### src/rtl/multi_speed_ctrl_pkg.sv
// Shared types and helpers for the multi-channel serial speed controller:
// parser states, frame delimiters, hex decode and deadband shaping.
package multi_speed_ctrl_pkg;

    typedef enum logic [1:0] {
        PS_IDLE    = 2'd0,
        PS_PAYLOAD = 2'd1,
        PS_CLOSE   = 2'd2
    } parseState_e;

    localparam logic [7:0] ASCII_LBRACK = 8'h5B;
    localparam logic [7:0] ASCII_RBRACK = 8'h5D;

    // Bit 4 flags a valid hex digit, bits 3:0 carry its value.
    function automatic logic [4:0] hexDecode(input logic [7:0] ch);
        logic [4:0] r;
        r = 5'd0;
        if (ch >= 8'h30 && ch <= 8'h39) begin
            r = {1'b1, 4'(ch - 8'h30)};
        end else if (ch >= 8'h61 && ch <= 8'h66) begin
            r = {1'b1, 4'(ch - 8'h57)};
        end else if (ch >= 8'h41 && ch <= 8'h46) begin
            r = {1'b1, 4'(ch - 8'h37)};
        end
        return r;
    endfunction

    function automatic logic signed [7:0] deadband(input logic signed [7:0] c, input int db);
        int ci;
        int m;
        ci = c;
        if (ci < -db) begin
            m = ci + db;
        end else if (ci > db) begin
            m = ci - db;
        end else begin
            m = 0;
        end
        return m[7:0];
    endfunction

endpackage

### src/rtl/multi_speed_ctrl_if.sv
// Receive-path byte stream from the UART into the frame parser.
interface multi_speed_ctrl_if;
    logic       avail;
    logic [7:0] data;

    modport master (output avail, output data);
    modport slave  (input avail, input data);
endinterface

### src/rtl/multi_speed_ctrl_speed_ramp.sv
// One channel: deadband register, max-speed scaling and slew-limited target.
module speed_ramp
    import multi_speed_ctrl_pkg::*;
#(
    parameter int DEADBAND  = 4,
    parameter int RAMP_STEP = 0
) (
    input  logic               clk,
    input  logic               rst_n,
    input  logic               clear_i,
    input  logic [7:0]         cmd_i,
    input  logic signed [31:0] max_spd_i,
    output logic signed [31:0] tgt_spd_o
);
    localparam logic signed [32:0] STEP33 = 33'(RAMP_STEP);
    localparam logic signed [31:0] STEP32 = 32'(RAMP_STEP);

    logic signed [7:0]  mult_q;
    logic signed [31:0] cmd_q;
    logic signed [31:0] tgt_q;
    logic signed [31:0] tgt_d;
    logic signed [39:0] prod;
    logic signed [32:0] diff;

    assign prod = $signed({{8{max_spd_i[31]}}, max_spd_i}) * $signed({{32{mult_q[7]}}, mult_q});

    // 33-bit difference so a full-scale swing cannot wrap the step direction.
    always_comb begin
        diff  = {cmd_q[31], cmd_q} - {tgt_q[31], tgt_q};
        tgt_d = cmd_q;
        if (RAMP_STEP > 0) begin
            if (diff > STEP33) begin
                tgt_d = tgt_q + STEP32;
            end else if (diff < -STEP33) begin
                tgt_d = tgt_q - STEP32;
            end
        end
    end

    always_ff @(posedge clk) begin
        if (!rst_n) begin
            mult_q <= '0;
            cmd_q  <= '0;
            tgt_q  <= '0;
        end else begin
            mult_q <= clear_i ? 8'sd0 : deadband($signed(cmd_i), DEADBAND);
            cmd_q  <= 32'(prod >>> 7);
            tgt_q  <= tgt_d;
        end
    end

    assign tgt_spd_o = tgt_q;
endmodule

### src/rtl/multi_speed_ctrl.sv
// Top level: ASCII hex frame parser feeding NUM_CH speed_ramp channels.
// Optional link watchdog compiled in with MULTI_SPEED_CTRL_WDOG_EN.
module multi_speed_ctrl
    import multi_speed_ctrl_pkg::*;
#(
    parameter int NUM_CH      = 6,
    parameter int GP_BITS     = 16,
    parameter int DEADBAND    = 4,
    parameter int RAMP_STEP   = 0,
    parameter int WDOG_CYCLES = 50_000_000
) (
    input  logic                        clk,
    input  logic                        rst_n,
    multi_speed_ctrl_if.slave           rx,
    input  logic [32*NUM_CH-1:0]        max_spd,
    output logic [32*NUM_CH-1:0]        tgt_spd,
    output logic [GP_BITS-1:0]          gp_out,
    output logic [8*NUM_CH+GP_BITS-1:0] latched_data,
    output logic                        frame_ok,
    output logic                        frame_err,
    output logic                        timeout
);
    localparam int NIB = 2*NUM_CH + GP_BITS/4;
    localparam int PW  = 4*NIB;
    localparam int CW  = $clog2(NIB);
    localparam logic [CW-1:0] LAST_NIB = CW'(NIB-1);

    localparam logic [1:0] IDLE    = PS_IDLE;
    localparam logic [1:0] PAYLOAD = PS_PAYLOAD;
    localparam logic [1:0] CLOSE   = PS_CLOSE;

    logic [1:0]    state_q, state_d;
    logic [CW-1:0] nibCnt_q, nibCnt_d;
    logic [PW-1:0] shift_q, shift_d;
    logic [PW-1:0] latched_q;
    logic          frameOk_q, frameOk_d;
    logic          frameErr_q, frameErr_d;
    logic [4:0]    hex;
    logic          clearMult;

    // A '[' anywhere restarts the payload; only bytes with avail high count.
    always_comb begin
        state_d    = state_q;
        nibCnt_d   = nibCnt_q;
        shift_d    = shift_q;
        frameOk_d  = 1'b0;
        frameErr_d = 1'b0;
        hex        = hexDecode(rx.data);
        if (rx.avail) begin
            if (rx.data == ASCII_LBRACK) begin
                state_d  = PAYLOAD;
                nibCnt_d = '0;
            end else begin
                case (state_q)
                    PAYLOAD: begin
                        if (hex[4]) begin
                            shift_d = {shift_q[PW-5:0], hex[3:0]};
                            if (nibCnt_q == LAST_NIB) begin
                                state_d = CLOSE;
                            end else begin
                                nibCnt_d = nibCnt_q + CW'(1);
                            end
                        end else begin
                            state_d    = IDLE;
                            frameErr_d = 1'b1;
                        end
                    end
                    CLOSE: begin
                        state_d = IDLE;
                        if (rx.data == ASCII_RBRACK) begin
                            frameOk_d = 1'b1;
                        end else begin
                            frameErr_d = 1'b1;
                        end
                    end
                    default: state_d = IDLE;
                endcase
            end
        end
    end

    always_ff @(posedge clk) begin
        if (!rst_n) begin
            state_q    <= IDLE;
            nibCnt_q   <= '0;
            shift_q    <= '0;
            latched_q  <= '0;
            frameOk_q  <= 1'b0;
            frameErr_q <= 1'b0;
        end else begin
            state_q    <= state_d;
            nibCnt_q   <= nibCnt_d;
            shift_q    <= shift_d;
            frameOk_q  <= frameOk_d;
            frameErr_q <= frameErr_d;
            if (frameOk_d) begin
                latched_q <= shift_q;
            end
        end
    end

`ifdef MULTI_SPEED_CTRL_WDOG_EN
    localparam int WW = (WDOG_CYCLES > 1) ? $clog2(WDOG_CYCLES) : 1;
    localparam logic [WW-1:0] WD_LAST = WW'(WDOG_CYCLES-1);

    logic [WW-1:0] wdog_q;
    logic          timeout_q;
    logic          expire;

    // A frame landing on the expiry cycle wins over the timeout.
    assign expire = !timeout_q && !frameOk_d && (wdog_q == WD_LAST);

    always_ff @(posedge clk) begin
        if (!rst_n) begin
            wdog_q    <= '0;
            timeout_q <= 1'b0;
        end else if (frameOk_d) begin
            wdog_q    <= '0;
            timeout_q <= 1'b0;
        end else if (expire) begin
            timeout_q <= 1'b1;
        end else if (!timeout_q) begin
            wdog_q <= wdog_q + WW'(1);
        end
    end

    assign clearMult = expire | timeout_q;
    assign timeout   = timeout_q;
`else
    assign clearMult = 1'b0;
    assign timeout   = 1'b0;
`endif

    for (genvar ch = 0; ch < NUM_CH; ch++) begin : g_ch
        speed_ramp #(
            .DEADBAND  (DEADBAND),
            .RAMP_STEP (RAMP_STEP)
        ) u_ramp (
            .clk       (clk),
            .rst_n     (rst_n),
            .clear_i   (clearMult),
            .cmd_i     (latched_q[PW-1-8*ch -: 8]),
            .max_spd_i (max_spd[32*ch +: 32]),
            .tgt_spd_o (tgt_spd[32*ch +: 32])
        );
    end

    assign latched_data = latched_q;
    assign gp_out       = latched_q[GP_BITS-1:0];
    assign frame_ok     = frameOk_q;
    assign frame_err    = frameErr_q;
endmodule

### src/flat_wrapper.sv
// flat-port wrapper written by rule: the top's interface ports become plain ports
module multi_speed_ctrl_flat import multi_speed_ctrl_pkg::*;
#(
    parameter int NUM_CH      = 6,
    parameter int GP_BITS     = 16,
    parameter int DEADBAND    = 4,
    parameter int RAMP_STEP   = 0,
    parameter int WDOG_CYCLES = 50_000_000
)
  (clk, rst_n, max_spd, tgt_spd, gp_out, latched_data, frame_ok, frame_err, timeout, rx_avail, rx_data);
  multi_speed_ctrl_if rx_i ();
  input  logic clk;
  input  logic rst_n;
  input  logic [32*NUM_CH-1:0] max_spd;
  output logic [32*NUM_CH-1:0] tgt_spd;
  output logic [GP_BITS-1:0] gp_out;
  output logic [8*NUM_CH+GP_BITS-1:0] latched_data;
  output logic frame_ok;
  output logic frame_err;
  output logic timeout;
  input wire logic [$bits(rx_i.avail)-1:0] rx_avail;
  input wire logic [$bits(rx_i.data)-1:0] rx_data;
  assign rx_i.avail = rx_avail;
  assign rx_i.data = rx_data;
  multi_speed_ctrl #(.NUM_CH(NUM_CH), .GP_BITS(GP_BITS), .DEADBAND(DEADBAND), .RAMP_STEP(RAMP_STEP), .WDOG_CYCLES(WDOG_CYCLES)) u_core (.clk(clk), .rst_n(rst_n), .rx(rx_i), .max_spd(max_spd), .tgt_spd(tgt_spd), .gp_out(gp_out), .latched_data(latched_data), .frame_ok(frame_ok), .frame_err(frame_err), .timeout(timeout));
endmodule
### config.mk
export PLATFORM = ihp-sg13g2
export DESIGN_NAME = multi_speed_ctrl_flat
export DESIGN_NICKNAME = d
export VERILOG_FILES = /design/src/rtl/multi_speed_ctrl_pkg.sv /design/src/rtl/multi_speed_ctrl_if.sv /design/src/rtl/multi_speed_ctrl_speed_ramp.sv /design/src/rtl/multi_speed_ctrl.sv /design/src/flat_wrapper.sv
export SDC_FILE = /design/constraint.sdc
export NUM_CORES = 2
export LEC_CHECK = 0
export ABC_AREA = 1
export BUFFER_PORTS_ARGS = -buffer_cell sg13g2_buf_1
export CORE_MARGIN = 24
export CORE_UTILIZATION = 59
export CTS_BUF_LIST = sg13g2_buf_4 sg13g2_buf_8
export DETAILED_ROUTE_END_ITERATION = 16
export PLACE_DENSITY = 0.81
export SYNTH_ARGS = -nofsm -noshare
export SYNTH_HDL_FRONTEND = slang
export SYNTH_HIERARCHICAL = 1
export SYNTH_SLANG_ARGS = --single-unit
### constraint.sdc
create_clock -name clk -period 2.9 [get_ports clk]
set_input_delay 0 -clock clk [delete_from_list [all_inputs] [get_ports clk]]
set_output_delay 0 -clock clk [all_outputs]
set_load 0.05 [all_outputs]
; Word level (Yosys, flattened, before mapping)
; Index checks and enable logic that the tools add are counted.
[totals]
regBits = 568
in_bits = 203
[classes]
addsub = 16
eq_ne = 7
n_mul = 6
muxes = 30
reduce_logical = 9
n_lt_le_gt_ge = 18
n_bitwise = 3
[ops]
columns = operator, count
row1 = multiplier 32 x 8 -> 39 bit, 6
row2 = two-way mux 8 bit, 12
row3 = "adder 8 x 4 -> 8 bit, second input constant", 6
row4 = "> comparator 8 x 4 -> 1 bit, second input constant", 6
row5 = "< comparator 8 x 3 -> 1 bit, second input constant", 6
row6 = "subtractor 8 x 4 -> 8 bit, second input constant", 6
row7 = "== test 8 x 7 -> 1 bit, second input constant", 2
row8 = "greater-or-equal comparator 8 x 7 -> 1 bit, second input constant", 2
row9 = "<= comparator 8 x 7 -> 1 bit, second input constant", 2
row10 = two-way mux 4 bit, 4
row11 = two-way mux 5 bit, 3
row12 = "greater-or-equal comparator 8 x 6 -> 1 bit, second input constant", 1
row13 = "<= comparator 8 x 6 -> 1 bit, second input constant", 1
row14 = two-way mux 2 bit, 4
row15 = AND reduction 4 bit, 2
row16 = "subtractor 4 x 3 -> 4 bit, second input constant", 2
row17 = two-way mux 1 bit, 6
row18 = "adder 4 x 1 -> 4 bit, second input constant", 1
row19 = "== test 4 bit, second input constant", 1
row20 = "inequality test 4 bit, second input constant", 1
row21 = nonzero test 2 bit, 2
row22 = "subtractor 4 x 1 -> 4 bit, second input constant", 1
row23 = logical AND 1 bit, 3
row24 = inverter 1 bit, 3
row25 = other kinds (6), 6

; Longest topological paths before layout
[depth]
depth_word = 8
depth_mapped = 45
ltp_nobuf = 44

; Cells and area by module
; The synthesis kept the hierarchy.
[by_module_without_submodules]
columns = mod, cells_per_inst, seq_area_each_um2, instances, area_each_um2
row1 = speed_ramp, 1921, 3527.2, 6, 21449.7
row2 = multi_speed_ctrl, 605, 6662.5, 1, 11095.0

; Worst setup path before layout
; No wires, ideal clock.
[synth_timing]
path_kind = reg-to-reg
from = register u_core.g_ch[0].u_ramp.mult_q[6]
to = register u_core.g_ch[0].u_ramp.cmd_q[28]
slack_ns = -0.020
path_stages_with_launch = 38
setup_time_ns = 0.118
arrival_ns = 2.802
path_cell_list = dfrbpq_1 -> buf_16 -> buf_16 -> nand2_2 -> xnor2_1 -> xnor2_1 -> xor2_1 -> xnor2_1 -> xor2_1 -> xor2_1 -> xor2_1 -> nand2b_2 -> nand2_1 -> nand2b_1 -> and2_1 -> buf_4 -> nand4_1 -> nand2_2 -> [2 not listed] -> nand2_2 -> nand2_2 -> nand2_2 -> nand2_2 -> nand2_2 -> nand2_2 -> nand2_2 -> nand2_2 -> nand2_2 -> nand2_2 -> nand2_2 -> nand2_2 -> nand2_2 -> nand2_2 -> nand2_2 -> nand2_2 -> nand2_2 -> nor2b_2
[synth_via]
elab_chain_len = 1
[synth_rtl]
columns = element, line
row1 = start: declaration, multi_speed_ctrl_speed_ramp.sv:18  ; logic signed [7:0] mult_q;
row2 = start signal: assignment, multi_speed_ctrl_speed_ramp.sv:46  ; mult_q <= clear_i ? 8'sd0 : deadband($signed(cmd_i), DEADBAND);
row3 = multiplier 32 x 8 -> 39 bit, multi_speed_ctrl_speed_ramp.sv:25  ; assign prod = $signed({{8{max_spd_i[31]}}, max_spd_i}) * $signed({{32{mult_q[7]}}, mult_q});
row4 = end signal: assignment, multi_speed_ctrl_speed_ramp.sv:47  ; cmd_q <= 32'(prod >>> 7);
row5 = end: declaration, multi_speed_ctrl_speed_ramp.sv:19  ; logic signed [31:0] cmd_q;
; No other way between the ends.
; A chain may end at the register's enable or synchronous reset.

; Final worst setup path
[layout_timing]
from = register u_core.g_ch[4].u_ramp.mult_q[3]
to = register u_core.g_ch[4].u_ramp.cmd_q[3]
[layout_via]
elab_chain_len = 1
[layout_rtl]
columns = element, line
row1 = start: declaration, multi_speed_ctrl_speed_ramp.sv:18
row2 = start signal: assignment, multi_speed_ctrl_speed_ramp.sv:46
row3 = multiplier 32 x 8 -> 39 bit, multi_speed_ctrl_speed_ramp.sv:25
row4 = end signal: assignment, multi_speed_ctrl_speed_ramp.sv:47
row5 = end: declaration, multi_speed_ctrl_speed_ramp.sv:19
; No other way between the ends.

==> results.yml <==
cells_and_area:
  layout-drive-gt1-share_pct: 8.76
  area_growth_pct: 23.3
  fin_nets: 16500
  postLayoutCellArea_sq_um: 172000
min_path:
  holdCritPathClass: "input pin to flop"
  hold_depth: 3
  hp-start: "rx_data[2]"
  holdPathEnd: "u_core/shift_q[2]"
die:
  die_area_sq_um: 286000
  start_util_pct: 59.4
  boundaryPins: 478
  taps: 0
  die_w_um: 535
  die_h_um: 535
  row_count: 128
  coreArea_sq_um: 235000
detailed_routing:
  drtAntennaViolNets: 0
  drt-total-wl_um: 325000
  wl_per_cell_um: 19.9
  drt_iter0_drc: 5891
  post_drt_via_cell_ratio: 5.40
  drcViolationCount: 0
  vias: 88200
  firstDrtPassIters: 5
logic_synthesis:
  syn_inst: 12100
  yosysWarnings: 10
  synth_area_leader_cell: "dfrbpq_1"
  synth_cell_types: 36
  syn_area_per_cell_sq_um: 11.5
  netlist_top_cells_area: "dfrbpq_1 (20%), xnor2_1 (13%), nand2_1 (13%), xor2_1 (10%), nor2_1 (6.0%)"
  synth.top_cell.area_share_pct: 19.9
  synth_commonest_cells: "nand2_1 (2,436), inv_1 (1,298), xnor2_1 (1,278)"
  ys_seq_area_share_pct: 19.9
  yosysMostFrequentCell: "nand2_1"
  synth-seq-cells: 568
  synth_area_sq_um: 140000
  dominantRegCellSynth: "dfrbpq_1"
timing:
  slew_violations: 0
  setup_ws_ns: -0.521
  fin_crit_sh_pct: 118
  slew-limit-headroom_pct: 80.1
  hold_viol_final: 0
  rsz0062_at_grt: "true"
  max_freq_ghz: 0.292
  hold_slack_ns: 0.135
  finalClockSkew_ns: 0.0222
  setup_viol: 101
  fin_crit_ns: 3.42
  drv_fanout: 1
  tightest_slew_ns: 0.499
grt:
  grt_usage_pct: 14.1
  grt_first_pass_wirelength_um: 510000
  grt_pass1_vias: 82800
  grt_max_degree: 17
  grt_remaining_overflow: 0
  antenna_found_initial: 15
pwr:
  switchingPower_w: 0.00265
  power_density_nw_per_um2: 92.6
  p_int_w: 0.0133
  clock_power_share_pct: 29.5
  vdd_drop_max_mv: 7.43
  swShare_pct: 16.6
  p_leak_nw: 5010
  p_comb_share_pct: 4.0
  p_seq_share_pct: 66.5
  power.total_w: 0.0160
critical_path:
  cp-end-kind: "flop"
  crit_path_start_kind: "flop"
  worstPathRequired_ns: 3.19
  crit_fanout: 6
  r2r-start: "u_core/g_ch[4].u_ramp/mult_q[3]"
  cpPeakStageDelay_ns: 0.24
  slowest_stage: "dfrbpq_2"
  path_class: "flop to flop"
  rrSetupSlack_ns: -0.52
  reg2reg_to: "u_core/g_ch[4].u_ramp/cmd_q[3]"
  crit_top_cell: "buf_1"
  worstPathArrival_ns: 3.71
  ff2ff_path_depth: 35
placement:
  hpwlAfterDp_um: 262000
  routabilityCongestion: 0.543
  post-place-ws_ns: -0.382
  placed_cell_area_sq_um: 163000
  port_buffers: 476
run_status:
  status: "finished with violations"
  violations: "max-fanout violations, negative setup slack"
clock_network:
  cts_inserted_buffers: 92
  cts_sinks: 568
  insertion_delay_ns: 0.42
  path_clk_slew_ns: 0.04
  cts_tree: "built"
  h-tree-depth: 4
  clockBufferDepth: 3
  root_buffer: "buf_8"
run:
  max_cap_violations: 0
## state kept, by name, indices dropped and copies added (netlist names)
name	count
u_core/g_ch.u_ramp/cmd_q	192
u_core/g_ch.u_ramp/tgt_spd_o	192
u_core/state_q	2
u_core/frame_err	1
u_core/nibCnt_q	4
u_core/frame_ok	1
u_core/g_ch.u_ramp/mult_q	48
u_core/shift_q	64
u_core/latched_data	64
## cells in the final DEF (no fill, tap or decap), drive strengths merged, types with 461 or more instances in the layout
master | synthesis | final
nor2 | 1197 | 1197
nor2b | 461 | 461
xnor2 | 1278 | 1278
dfrbpq | 568 | 568
o21ai | 611 | 611
nand2 | 2914 | 2914
buf | 524 | 4115
a21oi | 912 | 912
xor2 | 996 | 996
inv | 1322 | 1335
tiehi | 7 | 568
## cells by family (layout without fill, tap and decap cells)
family	after synthesis	in the layout	share of synthesized area [%]
DFF	568	568	19.9
xor gates and xnor gates	2274	2274	23.6
AOI/OAI and AO/OA	1976	1976	14.1
buffers and inverters	1846	5466	10.7
other	8	576	0.0415
and+or+nand+nor	5459	5459	31.6
## cell type report
cell class              count  area, sq um
clock buffers             100         2360
inverters                1322         7340
multi-input cells        9709        98300
flip-flops and latches    568        27900
fillers                 11100        63200
diodes                      1         5.44
clock inverters            13         88.9
repair buffers           4031        32200
tie cells                 575         4170
## worst max-delay path: cells and delay by family, from the launching register on
family | cells | cell delay, ns
buf+inv | 20 | 1.58
compound gates | 3 | 0.26
flops | 1 | 0.24
xor+xnor | 1 | 0.15
simple gates | 11 | 1.04
## what timing repair did
action / 4_1_cts / 5_1_grt
endpoints found under the hold margin: 13 / 0
resized for setup: 282 / 262
hold buffers: 16 / 0
pin swaps: 375 / 347
setup buffers: 444 / 221
endpoints found under the setup margin: 88 / 139
## power by group through the flow
stage / clock network, W / registers (W) / logic [W]
6_report: 0.00471 / 0.0106 / 0.000646
5_1_grt: 0.00510 / 0.0106 / 0.000718
4_1_cts: 0.00476 / 0.0106 / 0.000613
3_5_place_dp: 0 / 0.0107 / 0.000599
3_3_place_gp: 0 / 0.0107 / 0.000582
2_1_floorplan: 0 / 0.0107 / 0.000424
## per-stage QoR
stage,instances,util (%),setup TNS (ns)
after floorplan,12700,-,0
after global placement,15700,69.4,-6.89
after detailed placement,15700,69.4,-18.33
after CTS,16200,72.4,-13.50
after global routing,16300,73.2,-56.32
final,16300,73.2,-29.17
## how the worst max path moves through the flow
stage | endpoint | start
floorplan | u_core/g_ch[0].u_ramp/cmd_q[28] | u_core/g_ch[0].u_ramp/mult_q[7]
global placement | u_core/g_ch[5].u_ramp/cmd_q[31] | u_core/g_ch[5].u_ramp/mult_q[6]
CTS | u_core/g_ch[2].u_ramp/cmd_q[30] | u_core/g_ch[2].u_ramp/mult_q[7]
detailed placement | u_core/g_ch[5].u_ramp/cmd_q[28] | u_core/g_ch[5].u_ramp/mult_q[4]
global route | u_core/g_ch[4].u_ramp/cmd_q[3] | u_core/g_ch[4].u_ramp/mult_q[4]
finish | u_core/g_ch[4].u_ramp/cmd_q[3] | u_core/g_ch[4].u_ramp/mult_q[3]
## routing by layer
| layer | global-route usage [%] | wire length [um] | up-vias |
|---|---|---|---|
| Metal1 | - | - | 45700 |
| Metal2 | 35.5 | 167000 | 38000 |
| Metal3 | 20.9 | 129000 | 4367 |
| Metal4 | 1.38 | 28100 | 73 |
| Metal5 | 0 | 562 | - |
Note: power is estimated with default switching activity, not from simulation.
